[src/rtl/rx_pkg.sv]
// rx_pkg: shared RX symbols and deserializer state encoding
package rx_pkg;
  localparam logic [7:0] COM_SYM_DEF = 8'hBC;
  localparam logic [7:0] IDLE = 8'h7C;
  typedef enum logic [1:0] {SEARCH = 2'd0, ALIGN = 2'd1, ACTIVE = 2'd2} rx_state_t;
endpackage

[src/rtl/rx_serial_deserializer.sv]
// rx_serial_deserializer: MSB-first serial-to-byte front end with COM alignment and lock
// Optional valid-byte counter on byte_cnt when RX_BYTE_CNT_EN is defined.
module rx_serial_deserializer
  import rx_pkg::*;
#(
  parameter int COM_COUNT = 4,
  parameter logic [7:0] COM_SYM = COM_SYM_DEF
) (
  input  logic       clk_32f,
  input  logic       reset_L,
  input  logic       data_in,
  output logic [7:0] data_out,
  output logic       valid_out,
  output logic       byte_strobe,
  output logic       active_out
`ifdef RX_BYTE_CNT_EN
  ,output logic [15:0] byte_cnt
`endif
);
  localparam logic [3:0] CC = 4'(COM_COUNT);
  rx_state_t state, state_n;
  logic [7:0] shift, nxt, data_n;
  logic [2:0] bit_cnt, bit_cnt_n;
  logic [3:0] com_cnt, com_cnt_n, com_inc;
  logic is_com, last, valid_n, strobe_n, active_n;
`ifdef RX_BYTE_CNT_EN
  logic [15:0] cnt_n;
`endif
  always_comb begin
    nxt = {shift[6:0], data_in};
    is_com = nxt == COM_SYM;
    last = bit_cnt == 3'd7;
    com_inc = com_cnt == 4'hF ? 4'hF : com_cnt + 4'd1;
    state_n = state;
    bit_cnt_n = bit_cnt + 3'd1;
    com_cnt_n = com_cnt;
    data_n = data_out;
    valid_n = valid_out;
    strobe_n = 1'b0;
    active_n = active_out;
`ifdef RX_BYTE_CNT_EN
    cnt_n = byte_cnt;
`endif
    case (state)
      SEARCH: if (is_com) begin
        bit_cnt_n = 3'd0;
        com_cnt_n = 4'd1;
        state_n = CC == 4'd1 ? ACTIVE : ALIGN;
        active_n = CC == 4'd1;
      end
      ALIGN: begin
        strobe_n = last;
        if (last) begin
          com_cnt_n = is_com ? com_inc : 4'd0;
          state_n = !is_com ? SEARCH : com_inc >= CC ? ACTIVE : ALIGN;
          active_n = is_com && com_inc >= CC;
        end
      end
      ACTIVE: begin
        strobe_n = last;
        if (last) begin
          data_n = nxt;
          valid_n = !is_com;
`ifdef RX_BYTE_CNT_EN
          cnt_n = !is_com && byte_cnt != 16'hFFFF ? byte_cnt + 16'd1 : byte_cnt;
`endif
        end
      end
      default: state_n = SEARCH;
    endcase
  end
  always_ff @(posedge clk_32f or negedge reset_L) begin
    if (!reset_L) begin
      state <= SEARCH;
      shift <= 8'd0;
      bit_cnt <= 3'd0;
      com_cnt <= 4'd0;
      data_out <= 8'd0;
      valid_out <= 1'b0;
      byte_strobe <= 1'b0;
      active_out <= 1'b0;
`ifdef RX_BYTE_CNT_EN
      byte_cnt <= 16'd0;
`endif
    end else begin
      state <= state_n;
      shift <= nxt;
      bit_cnt <= bit_cnt_n;
      com_cnt <= com_cnt_n;
      data_out <= data_n;
      valid_out <= valid_n;
      byte_strobe <= strobe_n;
      active_out <= active_n;
`ifdef RX_BYTE_CNT_EN
      byte_cnt <= cnt_n;
`endif
    end
  end
endmodule

[config.mk]
export PLATFORM = ihp-sg13g2
export DESIGN_NAME = rx_serial_deserializer
export DESIGN_NICKNAME = d
export VERILOG_FILES = /design/src/rtl/rx_pkg.sv /design/src/rtl/rx_serial_deserializer.sv
export SDC_FILE = /design/constraint.sdc
export NUM_CORES = 1
export LEC_CHECK = 0
export BUFFER_PORTS_ARGS = -buffer_cell sg13g2_buf_2
export CORE_MARGIN = 18
export CORE_UTILIZATION = 45
export CTS_CLUSTER_SIZE = 7
export DETAILED_ROUTE_END_ITERATION = 8
export PLACE_DENSITY = 0.67
export SYNTH_ARGS = -nofsm -noshare
export SYNTH_HDL_FRONTEND = slang
export SYNTH_SLANG_ARGS = --single-unit
[constraint.sdc]
create_clock -name clk_32f -period 1.4 [get_ports clk_32f]
set_input_delay 0.28 -clock clk_32f [delete_from_list [all_inputs] [get_ports clk_32f]]
set_output_delay 0.28 -clock clk_32f [all_outputs]
set_load 0.02 [all_outputs]
==> flow_metrics.env, run 1 <==
export IMPL_yosys_warnings=1
export IMPL_synth_common_cells="dfrbpq_1, nor2_1, mux2_1, nand2_1, or2_1"
export IMPL_wirelength_um=2650
export IMPL_yosysTopAreaCell="dfrbpq_1"
export IMPL_drv_slew=0
export IMPL_drv_fanout=0
export IMPL_ys_seq_elements=27
export IMPL_max_slew_margin_pct=87.6
export IMPL_vdd_drop_max_mv=4.72
export IMPL_hold_viol_final=0
export IMPL_num_rows=17
export IMPL_grt_max_degree=9
export IMPL_ctsHoldBuffers=0
export IMPL_antenna_left=0
export IMPL_grtUsageTotal_pct=3.86
export IMPL_place_congestion=0.470
export IMPL_cp_max_fo=6
export IMPL_cts_resized=0
export IMPL_postLayoutCellArea_um2=2210
export IMPL_synthCells=89
export IMPL_drt_first_pass_iters=4
export IMPL_start_util_pct=47.2
export IMPL_crit_arrival_ns=1.28
export IMPL_dr_total_vias=709
export IMPL_yosysTopAreaCellShare_pct=65.4
export IMPL_rsz0062_at_grt="no"
export IMPL_hp_class="input port to register"
export IMPL_clock_latency_ns=0.20
export IMPL_grt_overflow=0
export IMPL_min_period_ns=1.19
export IMPL_nets=117
export IMPL_die_h_um=103
export IMPL_setup_tns_ns=0
export IMPL_tightest_slew_ns=0.312
export IMPL_core_region_area_um2=4290
export IMPL_nWellTaps=0
export IMPL_grt_pass1_vias=762
export IMPL_synth_cell_types=27
export IMPL_grt_pass1_wl_um=4470
export IMPL_drt_iter0_drc=95
export IMPL_fin_worst_skew_ns=0.00523
export IMPL_cts_sinks=27
export IMPL_yosysSeqAreaShare_pct=65.4
export IMPL_area_growth_pct=9.24
export IMPL_run_status="completed"
export IMPL_endpoint_kind="register"
export IMPL_die_area_um2=10600
export IMPL_ys_flop_type="dfrbpq_1"
export IMPL_avgSynthCellArea_um2=22.7
export IMPL_root_buffer="buf_2"
export IMPL_synth_area_top_cells="dfrbpq_1, mux2_1, nor2_1"
export IMPL_tritoncts="done"
export IMPL_cts_max_level=2
export IMPL_routedWlPerCell_um=23.4
export IMPL_powerDensity_nw_per_um2=839
export IMPL_io_buffers=13
export IMPL_die_w_um=103
export IMPL_crit_required_ns=1.49
export IMPL_drc=0
export IMPL_syn_cell_area_um2=2020
export IMPL_cap_violations=0
export IMPL_leakagePower_nw=141
export IMPL_fmax_mhz=842
export IMPL_diodes=0
export IMPL_io_pins=14
export IMPL_antenna_found_initial=0
export IMPL_path_class="register to register"
export IMPL_viasPerCell=6.27
export IMPL_syn_nets=92
export IMPL_synth_most_common_cell="dfrbpq_1"
export IMPL_drive_gt1_share_pct=22.1
export IMPL_cts_setup_buffers=0
export IMPL_clkTransAtPathRegs_ns=0.08
export IMPL_worst_setup_path_start_kind="register"
export IMPL_finalCritPeriodShare_pct=84.8
export IMPL_setup_viol=0
export IMPL_cts_max_path_buffers=2
export IMPL_dp_hpwl_um=2020
export IMPL_placed_cell_area_um2=2160
export IMPL_cts_buffers=5
==> cell families after synthesis <==
family,Yosys count,synth area share (%)
simple gates,35,15.8
flops,27,65.4
compound gates,13,7.35
mux,9,8.16
buf+inv,3,1.88
xor+xnor,2,1.44
==> sequential cells by signal, indices dropped and copies added (netlist names) <==
register / flops
byte_strobe: 1
active_out: 1
com_cnt: 4
data_out: 8
shift: 7
state: 2
bit_cnt: 3
valid_out: 1
==> power breakdown <==
part | switching [mW] | internal (mW)
Clock | 0.150 | 0.0743
Sequential | 0.0516 | 1.24
Combinational | 0.166 | 0.175
==> stage by stage <==
step	power (mW)	utilization, %	setup WS, ns	hold WS [ns]	instances
floorplan	1.52	-	0.343	0.201	89
global placement	1.66	50.4	0.197	0.210	107
detailed placement	1.66	50.4	0.156	0.210	107
CTS	1.88	51.5	0.198	0.165	113
global route	1.93	51.5	0.0898	0.149	113
finish	1.85	51.5	0.213	0.172	113
==> routing by layer <==
metal | part of all wire, % | vias to the layer above | routed length [um] | GRT usage (%)
Metal5 | 0 | - | 0 | 0
Metal4 | 1.9 | 0 | 49 | 0
Metal3 | 46 | 6 | 1210 | 5.98
Metal2 | 52 | 326 | 1390 | 10.0
Metal1 | - | 377 | - | -
==> cells in the final DEF, fill, tap and decap left out, drive strengths merged <==
| master | synthesis | layout |
|---|---|---|
| dfrbpq | 27 | 27 |
| nand3 | 2 | 2 |
| or4 | 1 | 1 |
| xor2 | 1 | 1 |
| nand2 | 6 | 6 |
| mux2 | 9 | 9 |
| nor3 | 1 | 1 |
| nor2 | 10 | 10 |
| xnor2 | 1 | 1 |
| a21oi | 7 | 7 |
| nor4 | 2 | 2 |
| nor2b | 2 | 2 |
| nand4 | 1 | 1 |
| a21o | 2 | 2 |
| and2 | 1 | 1 |
| buf | 2 | 25 |
| inv | 1 | 2 |
| or2 | 5 | 5 |
| nand2b | 2 | 2 |
| a22oi | 1 | 1 |
| o21ai | 3 | 3 |
| or3 | 2 | 2 |
==> worst max-delay path, cell delays in order (launching register included) <==
cell	delay (ns)
dfrbpq_1	0.21
nand4_1	0.21
nor4_2	0.24
or2_1	0.23
mux2_1	0.19
==> area by class of cell <==
cell class	instances	area, um2
clock buffers	5	45.4
inverters	1	5.44
repair buffers	20	169
multi-input cells	59	662
clock inverters	1	5.44
flip-flops and latches	27	1320
fillers	236	2080
==> path summary, 6_finish.rpt <==
check | startpoint | endpoint | slack [ns] | cells past startpoint
min in group asynchronous | reset_L | data_out[0]$_DFFE_PN0P_ | 0.30 | 1
setup reg to reg | shift[1]$_DFF_PN0_ | active_out$_DFFE_PN0P_ | 0.21 | 4
max in group asynchronous | reset_L | data_out[7]$_DFFE_PN0P_ | 0.82 | 2
hold / removal | data_in | shift[0]$_DFF_PN0_ | 0.17 | 1
setup / recovery | shift[1]$_DFF_PN0_ | active_out$_DFFE_PN0P_ | 0.21 | 4
hold reg to reg | shift[0]$_DFF_PN0_ | shift[1]$_DFF_PN0_ | 0.23 | 0
(Power assumes the default switching activity.)
==> run 2, diff against run 1 <==
Clock period 1.4 ns to 1.2 ns, I/O delays scaled along.
==> run 2 against run 1 <==
Against the previous run: clock skew is 0.0077 ns higher; sequential share of layout area is 0.68 points lower; largest cell class unchanged; cell area rose by 1.1%; critical path type unchanged; non-clock buffer count rose by 2; first-iteration DRC count down 35%; total power up 17%; sequential power up 17%; combinational power is 17% higher; utilization increased by 0.59 points; flip-flop and latch count did not move; maximum frequency increased by 7.7%.
==> flow_metrics.env, run 2 (synthesis results as in run 1) <==
export IMPL_cp_max_fo=4
export IMPL_io_buffers=13
export IMPL_start_util_pct=47.2
export IMPL_routedWlPerCell_um=23.0
export IMPL_num_rows=17
export IMPL_p_switching_mw=0.434
export IMPL_p_seq_share_pct=69.7
export IMPL_grt_pass1_vias=747
export IMPL_path_cells="nand4_1, or3_2, or2_1, a21o_1, a21oi_2"
export IMPL_clock_latency_ns=0.21
export IMPL_finalCritPeriodShare_pct=91.8
export IMPL_final_common_cell="dfrbpq_1"
export IMPL_mostFrequentLayoutCells="dfrbpq_1, buf_2, nor2_1"
export IMPL_dp_cells=109
export IMPL_cts_resized=0
export IMPL_fin_worst_skew_ns=0.0129
export IMPL_drive_gt1_share_pct=22.6
export IMPL_ctsHoldBuffers=0
export IMPL_grtUsageTotal_pct=3.90
export IMPL_hp_class="input port to register"
export IMPL_setup_viol=0
export IMPL_dr_total_vias=711
export IMPL_drv_slew=0
export IMPL_crit_slowest_cell="or3_2"
export IMPL_powerDensity_nw_per_um2=970
export IMPL_core_region_area_um2=4290
export IMPL_antenna_left=0
export IMPL_min_period_ns=1.10
export IMPL_dp_slack_ns=0.0725
export IMPL_rsz0062_at_grt="no"
export IMPL_viasPerCell=6.18
export IMPL_grt_overflow=0
export IMPL_cts_sinks=27
export IMPL_nets=119
export IMPL_drt_first_pass_iters=4
export IMPL_worst_setup_path_start_kind="register"
export IMPL_root_buffer="buf_2"
export IMPL_vdd_drop_max_mv=8.14
export IMPL_regMostFlops="data_out"
export IMPL_place_congestion=0.455
export IMPL_area_growth_pct=10.5
export IMPL_setup_tns_ns=0
export IMPL_grt_pass1_wl_um=4360
export IMPL_postLayoutCellArea_um2=2240
export IMPL_crit_required_ns=1.29
export IMPL_grt_max_degree=9
export IMPL_swShare_pct=20.0
export IMPL_reg_top3="data_out x8, shift x7, com_cnt x4"
export IMPL_final_cells=115
export IMPL_die_h_um=103
export IMPL_cts_max_level=2
export IMPL_io_pins=14
export IMPL_utilization_pct=52.1
export IMPL_crit_buf_inv=0
export IMPL_tightest_slew_ns=0.273
export IMPL_wirelength_um=2640
export IMPL_cts_buffers=5
export IMPL_hold_viol_final=0
export IMPL_tritoncts="done"
export IMPL_diodes=0
export IMPL_path_class="register to register"
export IMPL_drt_metal2_wl_um=1400
export IMPL_cap_violations=0
export IMPL_layout_setup_ws_ns=0.0982
export IMPL_drv_fanout=0
export IMPL_cts_max_path_buffers=2
export IMPL_p_int_mw=1.73
export IMPL_max_slew_margin_pct=89.1
export IMPL_drt_iter0_drc=62
export IMPL_nWellTaps=0
export IMPL_cp_top_family="simple AND/OR/NAND/NOR gates"
export IMPL_die_w_um=103
export IMPL_largest_register_ffs=8
export IMPL_die_area_um2=10600
export IMPL_placed_cell_area_um2=2170
export IMPL_crit_arrival_ns=1.19
export IMPL_clkTransAtPathRegs_ns=0.08
export IMPL_endpoint_kind="register"
export IMPL_antenna_found_initial=0
export IMPL_max_stage_delay_ns=0.25
export IMPL_pwr_share_comb_pct=18.4
export IMPL_fmax_mhz=908
export IMPL_fill_cells=243
export IMPL_run_status="completed"
export IMPL_clkPwrFrac_pct=12.0
export IMPL_leakagePower_nw=138
export IMPL_dp_hpwl_um=2010
export IMPL_drc=0
export IMPL_dr_wl_metal3_um=1210
export IMPL_wl_metal4_um=29
export IMPL_cts_setup_buffers=0
-- run 2: routing by layer --
metal | up-vias | part of all wire (%) | track usage [%]
Metal3 | 12 | 46 | 6.45
Metal5 | - | 0 | 0
Metal2 | 316 | 53 | 9.55
Metal4 | 0 | 1.1 | 0
Metal1 | 383 | - | -
-- run 2: final timing paths --
path | endpoint | from | cells after the start | slack [ns]
min in group asynchronous | shift[5]$_DFF_PN0_ | reset_L | 1 | 0.24
worst min register to register | shift[2]$_DFF_PN0_ | shift[1]$_DFF_PN0_ | 0 | 0.22
worst max register to register | com_cnt[1]$_DFFE_PN0P_ | shift[2]$_DFF_PN0_ | 5 | 0.1
worst max-delay path | com_cnt[1]$_DFFE_PN0P_ | shift[2]$_DFF_PN0_ | 5 | 0.1
max in group asynchronous | com_cnt[0]$_DFFE_PN0P_ | reset_L | 2 | 0.66
worst min-delay path | shift[0]$_DFF_PN0_ | data_in | 1 | 0.13
-- run 2: cell type report --
class,instances,area [um2],share of cell area (%)
sequential,27,1320,59.2
timing repair buffer,22,183,8.20
clock buffer,5,45.4,2.03
clock inverter,1,5.44,0.244
multi-input combinational,59,673,30.1
inverter,1,5.44,0.244
-- run 2: through the flow --
step / hold slack (ns) / total power [mW]
global placement: 0.209 / 1.93
floorplan: 0.201 / 1.77
CTS: 0.116 / 2.19
detailed placement: 0.209 / 1.94
finish: 0.129 / 2.17
global route: 0.0996 / 2.27
-- run 2: worst register-to-register path: cells and delay by family (launching register included) --
kind	cells	stage delay [ns]
DFF	1	0.22
and+or+nand+nor	3	0.58
AOI/OAI and AO/OA	2	0.19
-- run 2: power groups by stage --
stage	registers, mW	logic, mW	clock network (mW)
6_report	1.51	0.398	0.260
5_1_grt	1.52	0.441	0.301
4_1_cts	1.51	0.410	0.269
3_5_place_dp	1.54	0.407	0
3_3_place_gp	1.53	0.405	0
2_1_floorplan	1.61	0.169	0
==> run 3, diff against run 2 <==
Clock period 1.2 ns to 1.27 ns, I/O delays scaled along.
==> run 3 against run 2 <==
Against the previous run: cell area fell by 0.81%; global-route usage rose by 0.17 points; maximum frequency fell by 2.2%; sequential power fell by 5%; sequential share of layout area rose by 0.48 points; register-to-register slack improved by 0.04 ns; clock power fell by 5%; cell count fell by 0.87%; combinational power fell by 5.8%; total power fell by 5.5%; setup slack improved by 0.045 ns; largest cell class unchanged; highest routed layer unchanged.
==> flow_metrics.env, run 3 (synthesis results as in run 1) <==
export IMPL_area_growth_pct=9.60
export IMPL_path_class="register to register"
export IMPL_clock_latency_ns=0.21
export IMPL_rsz0062_at_grt="no"
export IMPL_antenna_found_initial=0
export IMPL_drt_first_pass_iters=3
export IMPL_setup_viol=0
export IMPL_fin_worst_skew_ns=0.00960
export IMPL_nWellTaps=0
export IMPL_powerDensity_nw_per_um2=925
export IMPL_endpoint_kind="register"
export IMPL_root_buffer="buf_2"
export IMPL_diodes=0
export IMPL_cap_violations=0
export IMPL_cts_buffers=5
export IMPL_regMostFlops="data_out"
export IMPL_setup_tns_ns=0
export IMPL_die_h_um=103
export IMPL_wirelength_um=2680
export IMPL_mostFrequentLayoutCells="dfrbpq_1, buf_2, nor2_1"
export IMPL_dp_hpwl_um=1980
export IMPL_grt_overflow=0
export IMPL_dr_total_vias=689
export IMPL_place_congestion=0.470
export IMPL_final_common_cell="dfrbpq_1"
export IMPL_run_status="completed"
export IMPL_finalCritPeriodShare_pct=88.7
export IMPL_antenna_left=0
export IMPL_utilization_pct=51.7
export IMPL_vdd_drop_max_mv=5.70
export IMPL_power_total_mw=2.05
export IMPL_crit_arrival_ns=1.21
export IMPL_drv_slew=0
export IMPL_tritoncts="done"
export IMPL_hp_class="input port to register"
export IMPL_clkTransAtPathRegs_ns=0.08
export IMPL_crit_required_ns=1.36
export IMPL_largest_register_ffs=8
export IMPL_cts_resized=0
export IMPL_grtUsageTotal_pct=4.07
export IMPL_cts_sinks=27
export IMPL_tightest_slew_ns=0.270
export IMPL_fmax_mhz=887
export IMPL_io_pins=14
export IMPL_drt_iter0_drc=45
export IMPL_cts_setup_buffers=0
export IMPL_drc=0
export IMPL_die_area_um2=10600
export IMPL_leakagePower_nw=140
export IMPL_cts_max_path_buffers=2
export IMPL_min_period_ns=1.13
export IMPL_grt_pass1_wl_um=4580
export IMPL_nets=118
export IMPL_grt_pass1_vias=751
export IMPL_drv_fanout=0
export IMPL_io_buffers=13
export IMPL_fill_cells=242
export IMPL_core_region_area_um2=4290
export IMPL_max_slew_margin_pct=89.2
export IMPL_cp_max_fo=4
export IMPL_num_rows=17
export IMPL_reg_top3="data_out x8, shift x7, com_cnt x4"
export IMPL_drive_gt1_share_pct=21.9
export IMPL_routedWlPerCell_um=23.5
export IMPL_worst_setup_path_start_kind="register"
export IMPL_start_util_pct=47.2
export IMPL_cts_max_level=2
export IMPL_ctsHoldBuffers=0
export IMPL_hold_viol_final=0
export IMPL_layout_setup_ws_ns=0.143
export IMPL_dp_slack_ns=0.134
export IMPL_die_w_um=103
export IMPL_viasPerCell=6.04
export IMPL_grt_max_degree=9
export IMPL_whs_ns=0.145
## run 3: cell count changes in the layout (fill, tap and decap cells not counted), sizes merged
cell,change
buf,-1
## run 3: critical path, cell delays in order (launching register included)
cell      delay, ns
dfrbpq_1       0.22
nand4_1        0.22
or3_2          0.24
or2_1          0.14
or2_1          0.12
a21oi_2        0.06
## run 3: layout make-up
| cell class | count | area, um2 | area share, % |
|---|---|---|---|
| multi-input combinational | 59 | 662 | 29.9 |
| clock buffer | 5 | 45.4 | 2.05 |
| timing repair buffer | 21 | 176 | 7.94 |
| sequential | 27 | 1320 | 59.7 |
| inverter | 1 | 5.44 | 0.245 |
| clock inverter | 1 | 5.44 | 0.245 |
## run 3: per-stage QoR
stage | instances | cell area (um2)
after detailed placement | 108 | 2170
after floorplan | 89 | 2020
after global routing | 114 | 2220
after CTS | 114 | 2220
after global placement | 108 | 2170
final | 114 | 2220
## run 3: power breakdown
| group | total (mW) | internal [mW] | switching, mW |
|---|---|---|---|
| registers | 1.43 | 1.36 | 0.0623 |
| logic | 0.375 | 0.192 | 0.183 |
| clock network | 0.248 | 0.0817 | 0.167 |
## run 3: path summary, 6_finish.rpt
check                                   start                      to  cells past startpoint  slack (ns)
min reg2reg                shift[0]$_DFF_PN0_      shift[1]$_DFF_PN0_                      0        0.22
max                        shift[1]$_DFF_PN0_  com_cnt[2]$_DFFE_PN0P_                      5        0.14
max in group asynchronous             reset_L  com_cnt[2]$_DFFE_PN0P_                      2        0.67
min in group asynchronous             reset_L    state[0]$_DFFE_PN0P_                      1        0.28
min                                   data_in      shift[0]$_DFF_PN0_                      1        0.15
max reg2reg                shift[1]$_DFF_PN0_  com_cnt[2]$_DFFE_PN0P_                      5        0.14
## run 3: per-layer routing
layer,global-route usage [%],vias up,routed length (um)
Metal2,9.87,306,1420
Metal1,-,379,-
Metal5,0,-,0
Metal3,6.79,4,1230
Metal4,0,0,28
